**config.mk**
```make
export PLATFORM = asap7
export DESIGN_NAME = multicycle_control
export DESIGN_NICKNAME = d
export VERILOG_FILES = /design/src/rtl/mips_ctrl_pkg.sv /design/src/rtl/retire_counter.sv /design/src/rtl/multicycle_control.sv
export SDC_FILE = /design/constraint.sdc
export NUM_CORES = 1
export LEC_CHECK = 0
export BUFFER_PORTS_ARGS = -buffer_cell BUFx3_ASAP7_75t_R
export CAP_MARGIN = 20
export CORE_MARGIN = 0.5
export CORE_UTILIZATION = 45
export CORNER = WC
export CTS_CLUSTER_DIAMETER = 30
export CTS_CLUSTER_SIZE = 24
export DETAILED_ROUTE_END_ITERATION = 8
export PLACE_DENSITY = 0.68
export SETUP_SLACK_MARGIN = 5.0
export SLEW_MARGIN = 20
export SYNTH_ARGS = -nofsm -noshare
export SYNTH_HDL_FRONTEND = slang
export SYNTH_SLANG_ARGS = --single-unit
```
**constraint.sdc**
```tcl
# times in ps, capacitances in fF
create_clock -name clk -period 810 [get_ports clk]
set_input_delay 40.5 -clock clk [delete_from_list [all_inputs] [get_ports clk]]
set_output_delay 40.5 -clock clk [all_outputs]
set_load 1 [all_outputs]
```
**src/rtl/mips_ctrl_pkg.sv**
```systemverilog
// Shared encodings for the multi-cycle MIPS control unit: opcodes, FSM
// states, datapath mux selects and the bundle of registered control strobes.
package mips_ctrl_pkg;

    // Opcode field values (IR[31:26]) understood by the sequencer
    localparam logic [5:0] OP_RTYPE = 6'h00;
    localparam logic [5:0] OP_J     = 6'h02;
    localparam logic [5:0] OP_JAL   = 6'h03;
    localparam logic [5:0] OP_BEQ   = 6'h04;
    localparam logic [5:0] OP_BNE   = 6'h05;
    localparam logic [5:0] OP_ADDI  = 6'h08;
    localparam logic [5:0] OP_ANDI  = 6'h0C;
    localparam logic [5:0] OP_ORI   = 6'h0D;
    localparam logic [5:0] OP_LUI   = 6'h0F;
    localparam logic [5:0] OP_LW    = 6'h23;
    localparam logic [5:0] OP_SW    = 6'h2B;

    // ALU operand-B selects
    localparam logic [1:0] SRCB_REG    = 2'b00;
    localparam logic [1:0] SRCB_FOUR   = 2'b01;
    localparam logic [1:0] SRCB_IMM    = 2'b10;
    localparam logic [1:0] SRCB_BRANCH = 2'b11;

    typedef enum logic [3:0] {
        S_FETCH    = 4'd0,
        S_DECODE   = 4'd1,
        S_MEM_ADDR = 4'd2,
        S_MEM_RD   = 4'd3,
        S_MEM_WB   = 4'd4,
        S_MEM_WR   = 4'd5,
        S_R_EXEC   = 4'd6,
        S_R_WB     = 4'd7,
        S_BRANCH   = 4'd8,
        S_I_EXEC   = 4'd9,
        S_I_WB     = 4'd10,
        S_JUMP     = 4'd11,
        S_TRAP     = 4'd15
    } state_e;

    typedef enum logic [2:0] {
        ALU_SUB   = 3'b000,
        ALU_AND   = 3'b001,
        ALU_ADD   = 3'b011,
        ALU_LUI   = 3'b100,
        ALU_OR    = 3'b101,
        ALU_ADDI  = 3'b110,
        ALU_FUNCT = 3'b111
    } alu_op_e;

    typedef enum logic [1:0] {
        PC_ALU    = 2'b00,
        PC_ALUOUT = 2'b01,
        PC_JUMP   = 2'b10
    } pc_src_e;

    typedef enum logic [1:0] {
        RD_RT = 2'b00,
        RD_RD = 2'b01,
        RD_RA = 2'b10
    } reg_dst_e;

    typedef enum logic [1:0] {
        WD_ALUOUT = 2'b00,
        WD_MDR    = 2'b01,
        WD_PC     = 2'b10
    } mem_to_reg_e;

    // Registered (Moore) control strobes; the FETCH handshake terms are
    // added combinationally in the top level.
    typedef struct packed {
        logic        pc_write;
        logic        branch_eq;
        logic        branch_ne;
        logic        iord;
        logic        mem_read;
        logic        mem_write;
        reg_dst_e    reg_dst;
        mem_to_reg_e mem_to_reg;
        logic        reg_write;
        logic        alu_src_a;
        logic [1:0]  alu_src_b;
        logic        zero_ext;
        alu_op_e     alu_op;
        pc_src_e     pc_source;
        logic        trap;
    } ctrl_t;

    // Control word a state presents to the datapath, given the latched opcode
    function automatic ctrl_t ctrl_for(input state_e s, input logic [5:0] op);
        ctrl_t c;
        c            = '0;
        c.reg_dst    = RD_RT;
        c.mem_to_reg = WD_ALUOUT;
        c.alu_op     = ALU_SUB;
        c.pc_source  = PC_ALU;
        case (s)
            S_FETCH: begin
                c.mem_read  = 1'b1;
                c.alu_src_b = SRCB_FOUR;
                c.alu_op    = ALU_ADD;
            end
            S_DECODE: begin
                c.alu_src_b = SRCB_BRANCH;
                c.alu_op    = ALU_ADD;
            end
            S_MEM_ADDR: begin
                c.alu_src_a = 1'b1;
                c.alu_src_b = SRCB_IMM;
                c.alu_op    = ALU_ADD;
            end
            S_MEM_RD: begin
                c.iord     = 1'b1;
                c.mem_read = 1'b1;
            end
            S_MEM_WB: begin
                c.mem_to_reg = WD_MDR;
                c.reg_write  = 1'b1;
            end
            S_MEM_WR: begin
                c.iord      = 1'b1;
                c.mem_write = 1'b1;
            end
            S_R_EXEC: begin
                c.alu_src_a = 1'b1;
                c.alu_src_b = SRCB_REG;
                c.alu_op    = ALU_FUNCT;
            end
            S_R_WB: begin
                c.reg_dst   = RD_RD;
                c.reg_write = 1'b1;
            end
            S_BRANCH: begin
                c.alu_src_a = 1'b1;
                c.alu_src_b = SRCB_REG;
                c.alu_op    = ALU_SUB;
                c.pc_source = PC_ALUOUT;
                c.branch_eq = (op == OP_BEQ);
                c.branch_ne = (op == OP_BNE);
            end
            S_I_EXEC: begin
                c.alu_src_a = 1'b1;
                c.alu_src_b = SRCB_IMM;
                case (op)
                    OP_ADDI: c.alu_op = ALU_ADDI;
                    OP_ORI: begin
                        c.alu_op   = ALU_OR;
                        c.zero_ext = 1'b1;
                    end
                    OP_ANDI: begin
                        c.alu_op   = ALU_AND;
                        c.zero_ext = 1'b1;
                    end
                    OP_LUI:  c.alu_op = ALU_LUI;
                    default: c.alu_op = ALU_SUB;
                endcase
            end
            S_I_WB: begin
                c.reg_write = 1'b1;
            end
            S_JUMP: begin
                c.pc_source = PC_JUMP;
                c.pc_write  = 1'b1;
                if (op == OP_JAL) begin
                    c.reg_write  = 1'b1;
                    c.reg_dst    = RD_RA;
                    c.mem_to_reg = WD_PC;
                end
            end
            default: begin
                c.trap = 1'b1;
            end
        endcase
        return c;
    endfunction

endpackage

```
**src/rtl/retire_counter.sv**
```systemverilog
// Retired-instruction counter: increments when enabled, wraps modulo 2^WIDTH,
// cleared asynchronously.
module retire_counter #(
    parameter int unsigned WIDTH = 32
) (
    input  logic             clk,
    input  logic             rst_n,
    input  logic             en_i,
    output logic [WIDTH-1:0] count_o
);

    logic [WIDTH-1:0] count_q;
    logic [WIDTH-1:0] count_d;

    // Next count: natural overflow gives the wrap
    assign count_d = count_q + {{(WIDTH-1){1'b0}}, 1'b1};

    // Count register
    always_ff @(posedge clk or negedge rst_n) begin
        // NOTE: state registers use non-blocking assignments so every flop samples pre-edge values.
        if (!rst_n) begin
            count_q <= '0;
        end else if (en_i) begin
            count_q <= count_d;
        end
    end

    assign count_o = count_q;

endmodule

```
**src/rtl/multicycle_control.sv**
```systemverilog
// Moore sequencing FSM for a multi-cycle MIPS datapath with a shared
// instruction/data memory. Control strobes are registered alongside the state;
// only the FETCH handshake (IRWrite, PCWrite) follows MemReady directly.
module multicycle_control
    import mips_ctrl_pkg::*;
#(
    parameter int unsigned CNT_WIDTH     = 32,
    parameter bit          MEM_HANDSHAKE = 1'b1
) (
    input  logic                 clk,
    input  logic                 reset,
    input  logic [5:0]           OP,
    input  logic                 MemReady,
    output logic                 PCWrite,
    output logic                 BranchEQ,
    output logic                 BranchNE,
    output logic                 IorD,
    output logic                 MemRead,
    output logic                 MemWrite,
    output logic                 IRWrite,
    output logic [1:0]           RegDst,
    output logic [1:0]           MemtoReg,
    output logic                 RegWrite,
    output logic                 ALUSrcA,
    output logic [1:0]           ALUSrcB,
    output logic                 ZeroExt,
    output logic [2:0]           ALUOp,
    output logic [1:0]           PCSource,
    output logic                 Trap,
    output logic [3:0]           State,
    output logic [CNT_WIDTH-1:0] Retired
);

    state_e      state_q;
    state_e      state_d;
    logic [5:0]  opcode_q;
    logic [5:0]  opcode_d;
    ctrl_t       ctrl_q;
    ctrl_t       ctrl_d;
    logic        mem_ready;
    logic        fetch_strobe;
    logic        retire_en;

    assign mem_ready = MEM_HANDSHAKE ? MemReady : 1'b1;

    // Next-state and opcode-latch logic
    always_comb begin
        // NOTE: defaults first so every path assigns every output and no latch is inferred.
        state_d  = state_q;
        opcode_d = opcode_q;
        case (state_q)
            S_FETCH: begin
                if (mem_ready) state_d = S_DECODE;
            end
            S_DECODE: begin
                opcode_d = OP;
                case (OP)
                    OP_RTYPE:                        state_d = S_R_EXEC;
                    OP_LW, OP_SW:                    state_d = S_MEM_ADDR;
                    OP_ADDI, OP_ORI, OP_ANDI, OP_LUI: state_d = S_I_EXEC;
                    OP_BEQ, OP_BNE:                  state_d = S_BRANCH;
                    OP_J, OP_JAL:                    state_d = S_JUMP;
                    default:                         state_d = S_TRAP;
                endcase
            end
            S_MEM_ADDR: begin
                if (opcode_q == OP_LW)      state_d = S_MEM_RD;
                else if (opcode_q == OP_SW) state_d = S_MEM_WR;
                else                        state_d = S_TRAP;
            end
            S_MEM_RD: begin
                if (mem_ready) state_d = S_MEM_WB;
            end
            S_MEM_WR: begin
                if (mem_ready) state_d = S_FETCH;
            end
            S_MEM_WB: state_d = S_FETCH;
            S_R_EXEC: state_d = S_R_WB;
            S_R_WB:   state_d = S_FETCH;
            S_BRANCH: state_d = S_FETCH;
            S_I_EXEC: state_d = S_I_WB;
            S_I_WB:   state_d = S_FETCH;
            S_JUMP:   state_d = S_FETCH;
            // TRAP is absorbing; unused encodings also land here
            default:  state_d = S_TRAP;
        endcase
    end

    // Control word for the state being entered, so outputs come straight from flops
    assign ctrl_d = ctrl_for(state_d, opcode_d);

    // State, latched opcode and registered control strobes
    always_ff @(posedge clk or negedge reset) begin
        if (!reset) begin
            state_q  <= S_FETCH;
            opcode_q <= '0;
            ctrl_q   <= ctrl_for(S_FETCH, 6'h00);
        end else begin
            state_q  <= state_d;
            opcode_q <= opcode_d;
            ctrl_q   <= ctrl_d;
        end
    end

    // Instruction retires on every entry into FETCH from another state
    assign retire_en = (state_d == S_FETCH) && (state_q != S_FETCH);

    retire_counter #(
        .WIDTH (CNT_WIDTH)
    ) u_retire_counter (
        .clk     (clk),
        .rst_n   (reset),
        .en_i    (retire_en),
        .count_o (Retired)
    );

    // FETCH handshake: IR and PC load in the cycle memory delivers the word
    assign fetch_strobe = (state_q == S_FETCH) && mem_ready;

    assign PCWrite  = ctrl_q.pc_write | fetch_strobe;
    assign IRWrite  = fetch_strobe;
    assign BranchEQ = ctrl_q.branch_eq;
    assign BranchNE = ctrl_q.branch_ne;
    assign IorD     = ctrl_q.iord;
    assign MemRead  = ctrl_q.mem_read;
    assign MemWrite = ctrl_q.mem_write;
    assign RegDst   = ctrl_q.reg_dst;
    assign MemtoReg = ctrl_q.mem_to_reg;
    assign RegWrite = ctrl_q.reg_write;
    assign ALUSrcA  = ctrl_q.alu_src_a;
    assign ALUSrcB  = ctrl_q.alu_src_b;
    assign ZeroExt  = ctrl_q.zero_ext;
    assign ALUOp    = ctrl_q.alu_op;
    assign PCSource = ctrl_q.pc_source;
    assign Trap     = ctrl_q.trap;
    assign State    = state_q;

endmodule

```
# [Yosys cells after proc, flatten, opt, wreduce, memory -nomap -nowiden]
# Cells that the tools add are included.
[classes] addsub=1 n_mux=25 reduce_logical=19 eq_ne=41 bitwise_logic=1
[op_table] op="$eq A6 B4 Y1 const B" count=8
[op_table] op="$add A32 B1 Y32 const B" count=1
[op_table] op="$eq A4 B3 Y1 const B" count=8
[op_table] op="$eq A4 B4 Y1 const B" count=8
[op_table] op="$pmux W4 S8" count=1
[op_table] op="$eq A6 B3 Y1 const B" count=4
[op_table] op="$eq A6 B6 Y1 const B" count=4
[op_table] op="$mux W4" count=5
[op_table] op="$pmux W4 S5" count=1
[op_table] op="$eq A6 B2 Y1 const B" count=3
[op_table] op="$eq A4 B2 Y1 const B" count=4
[op_table] op="$reduce_or A2 Y1" count=7
[op_table] op="$pmux W2 S2" count=3
[op_table] op="$pmux W3 S4" count=1
[op_table] op="$reduce_or A12 Y1" count=1
[op_table] op="$pmux W3 S3" count=1
[op_table] op="$eq A4 B1 Y1 const B" count=2
[op_table] op="$logic_not A4 Y1" count=2
[op_table] op="$mux W1" count=8
[op_table] op="$reduce_or A4 Y1" count=2
[op_table] op="$logic_not A6 Y1" count=1
[op_table] op="$mux W6" count=1
[op_table] op="$pmux W2 S3" count=1
[op_table] op="$reduce_or A3 Y1" count=2
[op_table] op="7 further kinds" count=8
[word_totals] register_bits=63 input_bits=9

# [Longest topological paths before layout]
# Gate-level depths: netlist (run 1).
[logic_depth] ltp_word=7 mapped_depth=11

# [Hierarchy]
# Synthesis (run 1) repeated with hierarchy kept, for this count alone.
[unflattened] cells_unflattened=366 area_unflattened_um2=52.138
[by_module_without_submodules] mod="multicycle_control" n_inst=1 cells_each=195 area_each_um2=26.302
[by_module_without_submodules] mod="retire_counter" n_inst=1 cells_each=171 area_each_um2=25.836

# [Worst setup path after synthesis (run 1)]
# No wires, ideal clock.
[synth_timing] kind="reg-to-reg" startpoint="register u_retire_counter.count_q[0], in the netlist u_retire_counter.count_o[0]" endpoint="register u_retire_counter.count_q[24], in the netlist u_retire_counter.count_o[24]" slack_ps=204.0 stages_incl_launch_ff=9 setup_ps=39.1 arrival_ps=566.9 path_buffers=1 t_required_ps=770.9 cell_sequence="DFFASRHQNx1 OR5x1 OR3x1 OR4x1 NOR3x1 AND4x2 BUFx3 AND4x1 XNOR2x1"
[synth_via] elab_chain_cells=1
[synth_lines] element="start, declared" line="retire_counter.sv:12" rtl="logic [WIDTH-1:0] count_q;"
[synth_lines] element="start signal, assigned" line="retire_counter.sv:24" rtl="count_q <= count_d;"
[synth_lines] element="$add A32 B1 Y32" line="retire_counter.sv:16" rtl="assign count_d = count_q + {{(WIDTH-1){1'b0}}, 1'b1};"
# Every way passes these cells.
# A chain may end at the register's enable or synchronous reset.

# [Worst setup path after layout (run 1)]
[layout_timing] startpoint="register state_q[2], in the netlist State[2]" endpoint="register u_retire_counter.count_q[14], in the netlist u_retire_counter.count_o[14]"
[layout_via] elab_chain_cells=5 elab_cells_between_ends=20 cone_classes="11 x eq/ne; 4 x mux; 5 x reduce/logical"
[layout_lines] element="start, declared" line="multicycle_control.sv:34" rtl="state_e state_q;"
[layout_lines] element="start signal, assigned" line="multicycle_control.sv:99" rtl="state_q <= state_d;"
[layout_lines] element="$eq A4 B4 Y1 or $eq A4 B3 Y1 (tied branches)" line="multicycle_control.sv:51" rtl="case (state_q)"
[layout_lines] element="$reduce_or A5 Y1 (no source line)"
[layout_lines] element="$pmux W4 S8 *" line="multicycle_control.sv:51"
[layout_lines] element="net state_d[3]" line="multicycle_control.sv:35" rtl="state_e state_d;"
[layout_lines] element="$logic_not A4 Y1 *" line="multicycle_control.sv:106" rtl="assign retire_en = (state_d == S_FETCH) && (state_q != S_FETCH);"
[layout_lines] element="$logic_and A1 B1 Y1 *" line="multicycle_control.sv:106"
# Mark *: on every way through the listed nets, which the timed path passes. The rest lies on a longest branch.

==> flow_metrics.tcl, run 1 <==
set metrics [dict create \
    status "finished, final reports clean" \
    endpoint_kind "flop" \
    yosysSeqAreaShare 0.4723 \
    finalHoldViolCount 0 \
    port_buffers 66 \
    r2r_start "State[2]" \
    async_flop_share 1.000 \
    fp.dieArea_sq_um 130.6 \
    cts_setup_buffers 0 \
    num_rows 38 \
    cts_buffer_depth 2 \
    slew_violations 0 \
    first_pass_iters 3 \
    overflow 0 \
    holdBufCountCts 7 \
    htree_levels 3 \
    crit_type "flop to flop" \
    cts_inserted_buffers 9 \
    critPathLaunchType "flop" \
    cp_data_arrival_time_ps 766 \
    r2r_cells 8 \
    root_buffer "BUFx2" \
    fmax_ghz 1.430 \
    totalWireLength_microns 883 \
    crit_chain "INVx2 -> AO21x1 -> AO32x1 -> AOI21x1 -> INVx2 -> OR4x1 -> OR5x1 -> XNOR2x2" \
    ys_ff_latch 61 \
    finalCritPeriodShare 0.8633 \
    max_slew_margin 0.3486 \
    synthCells 344 \
    fin_skew_ps 8.769 \
    die_w_microns 11.43 \
    yosysTopAreaCell "DFFASRHQNx1" \
    worstMarginPinSlew_ps 208.5 \
    grt_pass1_wl_mm 1.451 \
    cts_resized 0 \
    worstHoldEndpoint "opcode_q[4]" \
    p_leak_nw 656.9 \
    fin_crit_ps 699.3 \
    power_density_nw_per_um2 5289 \
    crit_slowest_cell "DFFASRHQNx1" \
    dp.cells 532 \
    holdPathStages 3 \
    antenna_left 0 \
    gp_congestion 0.5470 \
    max-vdd-ir-drop_mv 2.060 \
    synthDistinctLibCells 34 \
    cp.required_ps 877 \
    synth-main-ff-cell "DFFASRHQNx1" \
    ios 67 \
    r2r_slack_ps 111 \
    vias 3436 \
    clkSinkCount 61 \
    rsz0062_at_grt "false" \
    grt_usage 0.08466 \
    slowest_delay_ps 157 \
    hold_start "OP[4]" \
    die_y_microns 11.43 \
    yosys.area.top_type_share 0.4723 \
    stdcell_count 556 \
    remaining_drc_errors 0 \
    final_nets 484 \
    finalSetupTns_ps 0 \
    synthToLayoutAreaGrowth_pct 24.00 \
    syn_area_sq_um 48.96 \
    setup_viol 0 \
    first_iter_violations 86 \
    diodes 0 \
    hp-class "input pin to flop" \
    drv_cap 0 \
    start_util 0.4603 \
    wl_per_cell_microns 1.588 \
    avgViaCountPerCell 6.180 \
    cts_tree "built" \
    syn_avg_cell_area_sq_um 0.1423 \
    grt_pass1_vias 3230 \
    drive_gt1_frac 0.3292 \
    crit_path_max_fanout 16 \
    dp_hpwl_microns 650.5 \
    yosys-top-cells-area "DFFASRHQNx1, INVx1, XNOR2x2, AND3x1, AND2x2" \
    clock_latency_ps 93 \
    synth_warnings 1 \
    finalCoreUtilization 0.5707 \
    grt_start_max_net_pins 27 \
    path_clk_slew_ps 48 \
    crit_path_frequent_cell "INVx2" \
    core-area_sq_um 106.4 \
    r2r-end "u_retire_counter.count_o[14]" \
]
==> flip-flops by register name, summed over array words and instances (netlist names), 2 cells and up <==
| signal | cells |
|---|---|
| MemtoReg | 2 |
| ALUSrcB | 2 |
| State | 4 |
| opcode_q | 6 |
| PCSource | 2 |
| ALUOp | 3 |
| u_retire_counter.count_o | 32 |
==> logic make-up (layout without fill, tap and decap cells) <==
kind of cell    count (synthesis)  count (layout)  synth area share
simple gates                  118             118            0.2266
buf+inv                        85             161           0.09053
flops                          61              61            0.4723
compound gates                 51              51            0.1149
xor+xnor                       28              28           0.09470
other cells                     1              61         0.0008934
==> synthesized netlist by cell type (8+ instances only) <==
master / instances
INVx1: 67
DFFASRHQNx1: 61
AND3x1: 31
AND2x2: 20
XNOR2x2: 18
OA21x2: 15
AND4x1: 14
AO21x1: 14
OR3x1: 11
OR4x1: 11
XNOR2x1: 10
BUFx2: 9
NAND2x1: 8
NOR2x1: 8
==> critical path: cells and delay by family (launching register included) <==
| kind | cells | cell delay [ps] |
|---|---|---|
| flops | 1 | 157 |
| compound gates | 3 | 157 |
| simple gates | 2 | 222 |
| xor+xnor | 1 | 46 |
| buf+inv | 2 | 85 |
==> metal layers <==
layer  vias up  part of all wire  track usage  wire length, microns
M1        1325                 -            -                     -
M2        1864              0.37       0.1976                   331
M3         204              0.49       0.1633                   436
M4          43             0.099      0.02860                    87
M5           0             0.031      0.02987                    27
M6           0                 0            0                     0
M7           -                 0            0                     0
==> area by class of cell <==
type	count	area, sq um
Clock buffer	15	1.691
Clock inverter	1	0.08748
Fill cell	614	45.66
Inverter	70	3.135
Multi-Input combinational cell	197	21.36
Sequential cell	61	23.12
Tap cell	76	2.216
Tie cell	61	2.668
Timing Repair Buffer	75	6.430
==> stage by stage <==
step | power [mW] | hold WS, ps | worst slack, ps | area (sq um)
3_3_place_gp | 0.2667 | 85.31 | 142.1 | 58.35
4_1_cts | 0.3211 | 1.027 | 119.5 | 60.64
6_report | 0.3211 | 10.55 | 110.7 | 60.71
3_5_place_dp | 0.2680 | 86.52 | 130.1 | 58.35
2_1_floorplan | 0.2397 | -2.342 | 204.0 | 51.58
5_1_grt | 0.3340 | 1.080 | 94.59 | 60.71
==> report_power, final <==
part	leakage (nW)	switching (mW)	total [mW]	internal [mW]
clock network	30.2	0.0248	0.0535	0.0287
logic	473	0.0863	0.165	0.0781
registers	153	0.0173	0.103	0.0852
==> placed cells by master (no fill, tap or decap), drive strengths merged <==
cell / instances
AND2: 20
AND3: 31
AND4: 15
AND5: 4
AO21: 14
AO22: 1
AO221: 2
AO31: 1
AO32: 3
AOI21: 5
AOI221: 1
BUF: 90
DFFASRHQN: 61
INV: 71
NAND2: 8
NOR2: 8
NOR3: 2
OA21: 15
OA211: 4
OA22: 1
OAI21: 4
OR2: 4
OR3: 11
OR4: 11
OR5: 4
TIEHI: 61
XNOR2: 28
==> worst max path at each step <==
| stage | startpoint | endpoint | slack [ps] | depth (start not counted) |
|---|---|---|---|---|
| finish | State[2] | u_retire_counter.count_o[14] | 111 | 8 |
| global route | State[2] | u_retire_counter.count_o[14] | 95 | 8 |
| CTS | State[2] | u_retire_counter.count_o[14] | 119 | 8 |
| detailed placement | State[2] | u_retire_counter.count_o[14] | 130 | 8 |
| global placement | State[2] | u_retire_counter.count_o[14] | 142 | 8 |
| floorplan | u_retire_counter.count_o[0] | u_retire_counter.count_o[24] | 204 | 8 |
No activity file was read; power rests on OpenSTA's default activity.
==> run 2: changes to the inputs <==
RECOVER_POWER = 25   (was default)
==> flow_metrics.tcl, run 2 (synthesized netlist as in run 1, its figures left out) <==
set metrics [dict create \
    remaining_drc_errors 0 \
    overflow 0 \
    fmax_ghz 1.430 \
    mostFrequentLayoutCells "INVx1, BUFx3, DFFASRHQNx1, TIEHIx1, AND3x1" \
    totalWireLength_microns 883 \
    status "finished, final reports clean" \
    wl_m4_microns 87 \
    avgViaCountPerCell 6.180 \
    sw_frac_of_total 0.4002 \
    cts_tree "built" \
    worstMarginPinSlew_ps 208.5 \
    largest_reg_flops 32 \
    endpoint_kind "flop" \
    worstHoldEndpoint "opcode_q[4]" \
    holdPathStages 3 \
    finalCritPeriodShare 0.8633 \
    crit_path_frequent_cell "INVx2" \
    m3_length_microns 436 \
    htree_levels 3 \
    hp-class "input pin to flop" \
    final_common_cell "INVx1" \
    m2Wirelength_microns 331 \
    final_nets 484 \
    critPathLaunchType "flop" \
    critPathLaunch "State[2]" \
    slowest_delay_ps 157 \
    fin_crit_ps 699.3 \
    p_seq_frac 0.320 \
    rsz0062_at_grt "false" \
    grt_start_max_net_pins 27 \
    wl_per_cell_microns 1.588 \
    crit_type "flop to flop" \
    r2r_cells 8 \
    cp.required_ps 877 \
    core-area_sq_um 106.4 \
    power_density_nw_per_um2 5290 \
    setup_viol 0 \
    grt_pass1_vias 3230 \
    crit_path_max_fanout 16 \
    start_util 0.4603 \
    grt_usage 0.08466 \
    internal_power_mw 0.1920 \
    fin_skew_ps 8.769 \
    fp.dieArea_sq_um 130.6 \
    die_y_microns 11.43 \
    final_area_sq_um 60.70 \
    antenna_left 0 \
    diodes 0 \
    dp_hpwl_microns 650.5 \
    root_buffer "BUFx2" \
    first_iter_violations 86 \
    max_slew_margin 0.3486 \
    total_power_mw 0.3211 \
    finalHoldViolCount 0 \
    hold_start "OP[4]" \
    p_leak_nw 656.4 \
    port_buffers 66 \
    pwr-share-clk 0.167 \
    r2r_slack_ps 111 \
    cts_buffer_depth 2 \
    clkSinkCount 61 \
    drv_cap 0 \
    finalSetupTns_ps 0 \
    slew_violations 0 \
    gp_congestion 0.5470 \
    num_rows 38 \
    max-vdd-ir-drop_mv 2.060 \
    clock_latency_ps 93 \
    drive_gt1_frac 0.3292 \
    placed_cell_area_sq_um 58.35 \
    r2r-end "u_retire_counter.count_o[14]" \
    cts_resized 0 \
    cp_data_arrival_time_ps 766 \
    vias 3436 \
    synthToLayoutAreaGrowth_pct 23.97 \
    share_comb_of_total_power 0.514 \
    die_w_microns 11.43 \
    power.switching_mw 0.1285 \
    grt_pass1_wl_mm 1.451 \
    r2r_start "State[2]" \
    first_pass_iters 3 \
    ios 67 \
    path_clk_slew_ps 48 \
    crit_slowest_cell "DFFASRHQNx1" \
    crit_chain "INVx2 -> AO21x1 -> AO32x1 -> AOI21x1 -> INVx2 -> OR4x1 -> OR5x1 -> XNOR2x2" \
    cts_inserted_buffers 9 \
]
==> run 2: cell type report <==
type / instances / area (sq um)
Tie cell: 61 / 2.668
Sequential cell: 61 / 23.12
Tap cell: 76 / 2.216
Clock buffer: 15 / 1.691
Inverter: 70 / 3.135
Fill cell: 615 / 45.68
Timing Repair Buffer: 75 / 6.415
Multi-Input combinational cell: 197 / 21.36
Clock inverter: 1 / 0.08748
==> run 2: per-layer routing <==
layer  up-vias  share of wire  track usage
M1        1325              -            -
M2        1864           0.37       0.1976
M3         204           0.49       0.1633
M4          43          0.099      0.02860
M5           0          0.031      0.02987
M6           0              0            0
M7           -              0            0
==> run 2: metrics by stage <==
stage                 util  hold slack, ps  setup WS (ps)  std cells
floorplan                -          -2.342          204.0        404
global placement    0.5485           85.31          142.1        532
detailed placement  0.5485           86.52          130.1        532
CTS                 0.5700           1.027          119.5        555
global route        0.5706           1.080          94.59        556
finish              0.5706           10.55          110.7        556
==> run 2: critical path: cells and delay by family, from the launching register on <==
kind / cells / cell delay, ps
and+or+nand+nor: 2 / 222
DFF: 1 / 157
xor gates and xnor gates: 1 / 46
AOI/OAI and AO/OA: 3 / 157
buffers and inverters: 2 / 85
==> run 2: power groups by stage <==
stage | Combinational, mW | Sequential (mW) | Clock [mW]
2_1_floorplan | 0.143 | 0.0970 | 0
3_3_place_gp | 0.162 | 0.104 | 0
3_5_place_dp | 0.164 | 0.104 | 0
4_1_cts | 0.165 | 0.103 | 0.0541
5_1_grt | 0.174 | 0.104 | 0.0565
6_report | 0.165 | 0.103 | 0.0535
==> run 2: worst max path at each step <==
stage                                   endpoint  slack, ps  cells after the start
floorplan           u_retire_counter.count_o[24]        204                      8
global placement    u_retire_counter.count_o[14]        142                      8
detailed placement  u_retire_counter.count_o[14]        130                      8
CTS                 u_retire_counter.count_o[14]        119                      8
global route        u_retire_counter.count_o[14]         95                      8
finish              u_retire_counter.count_o[14]        111                      8
==> run 2: repair_timing <==
| action | CTS | global route |
|---|---|---|
| setup endpoints to repair | 0 | 0 |
| endpoints found under the hold margin | 45 | 2 |
| hold buffers | 7 | 1 |
| setup buffers | 0 | 0 |
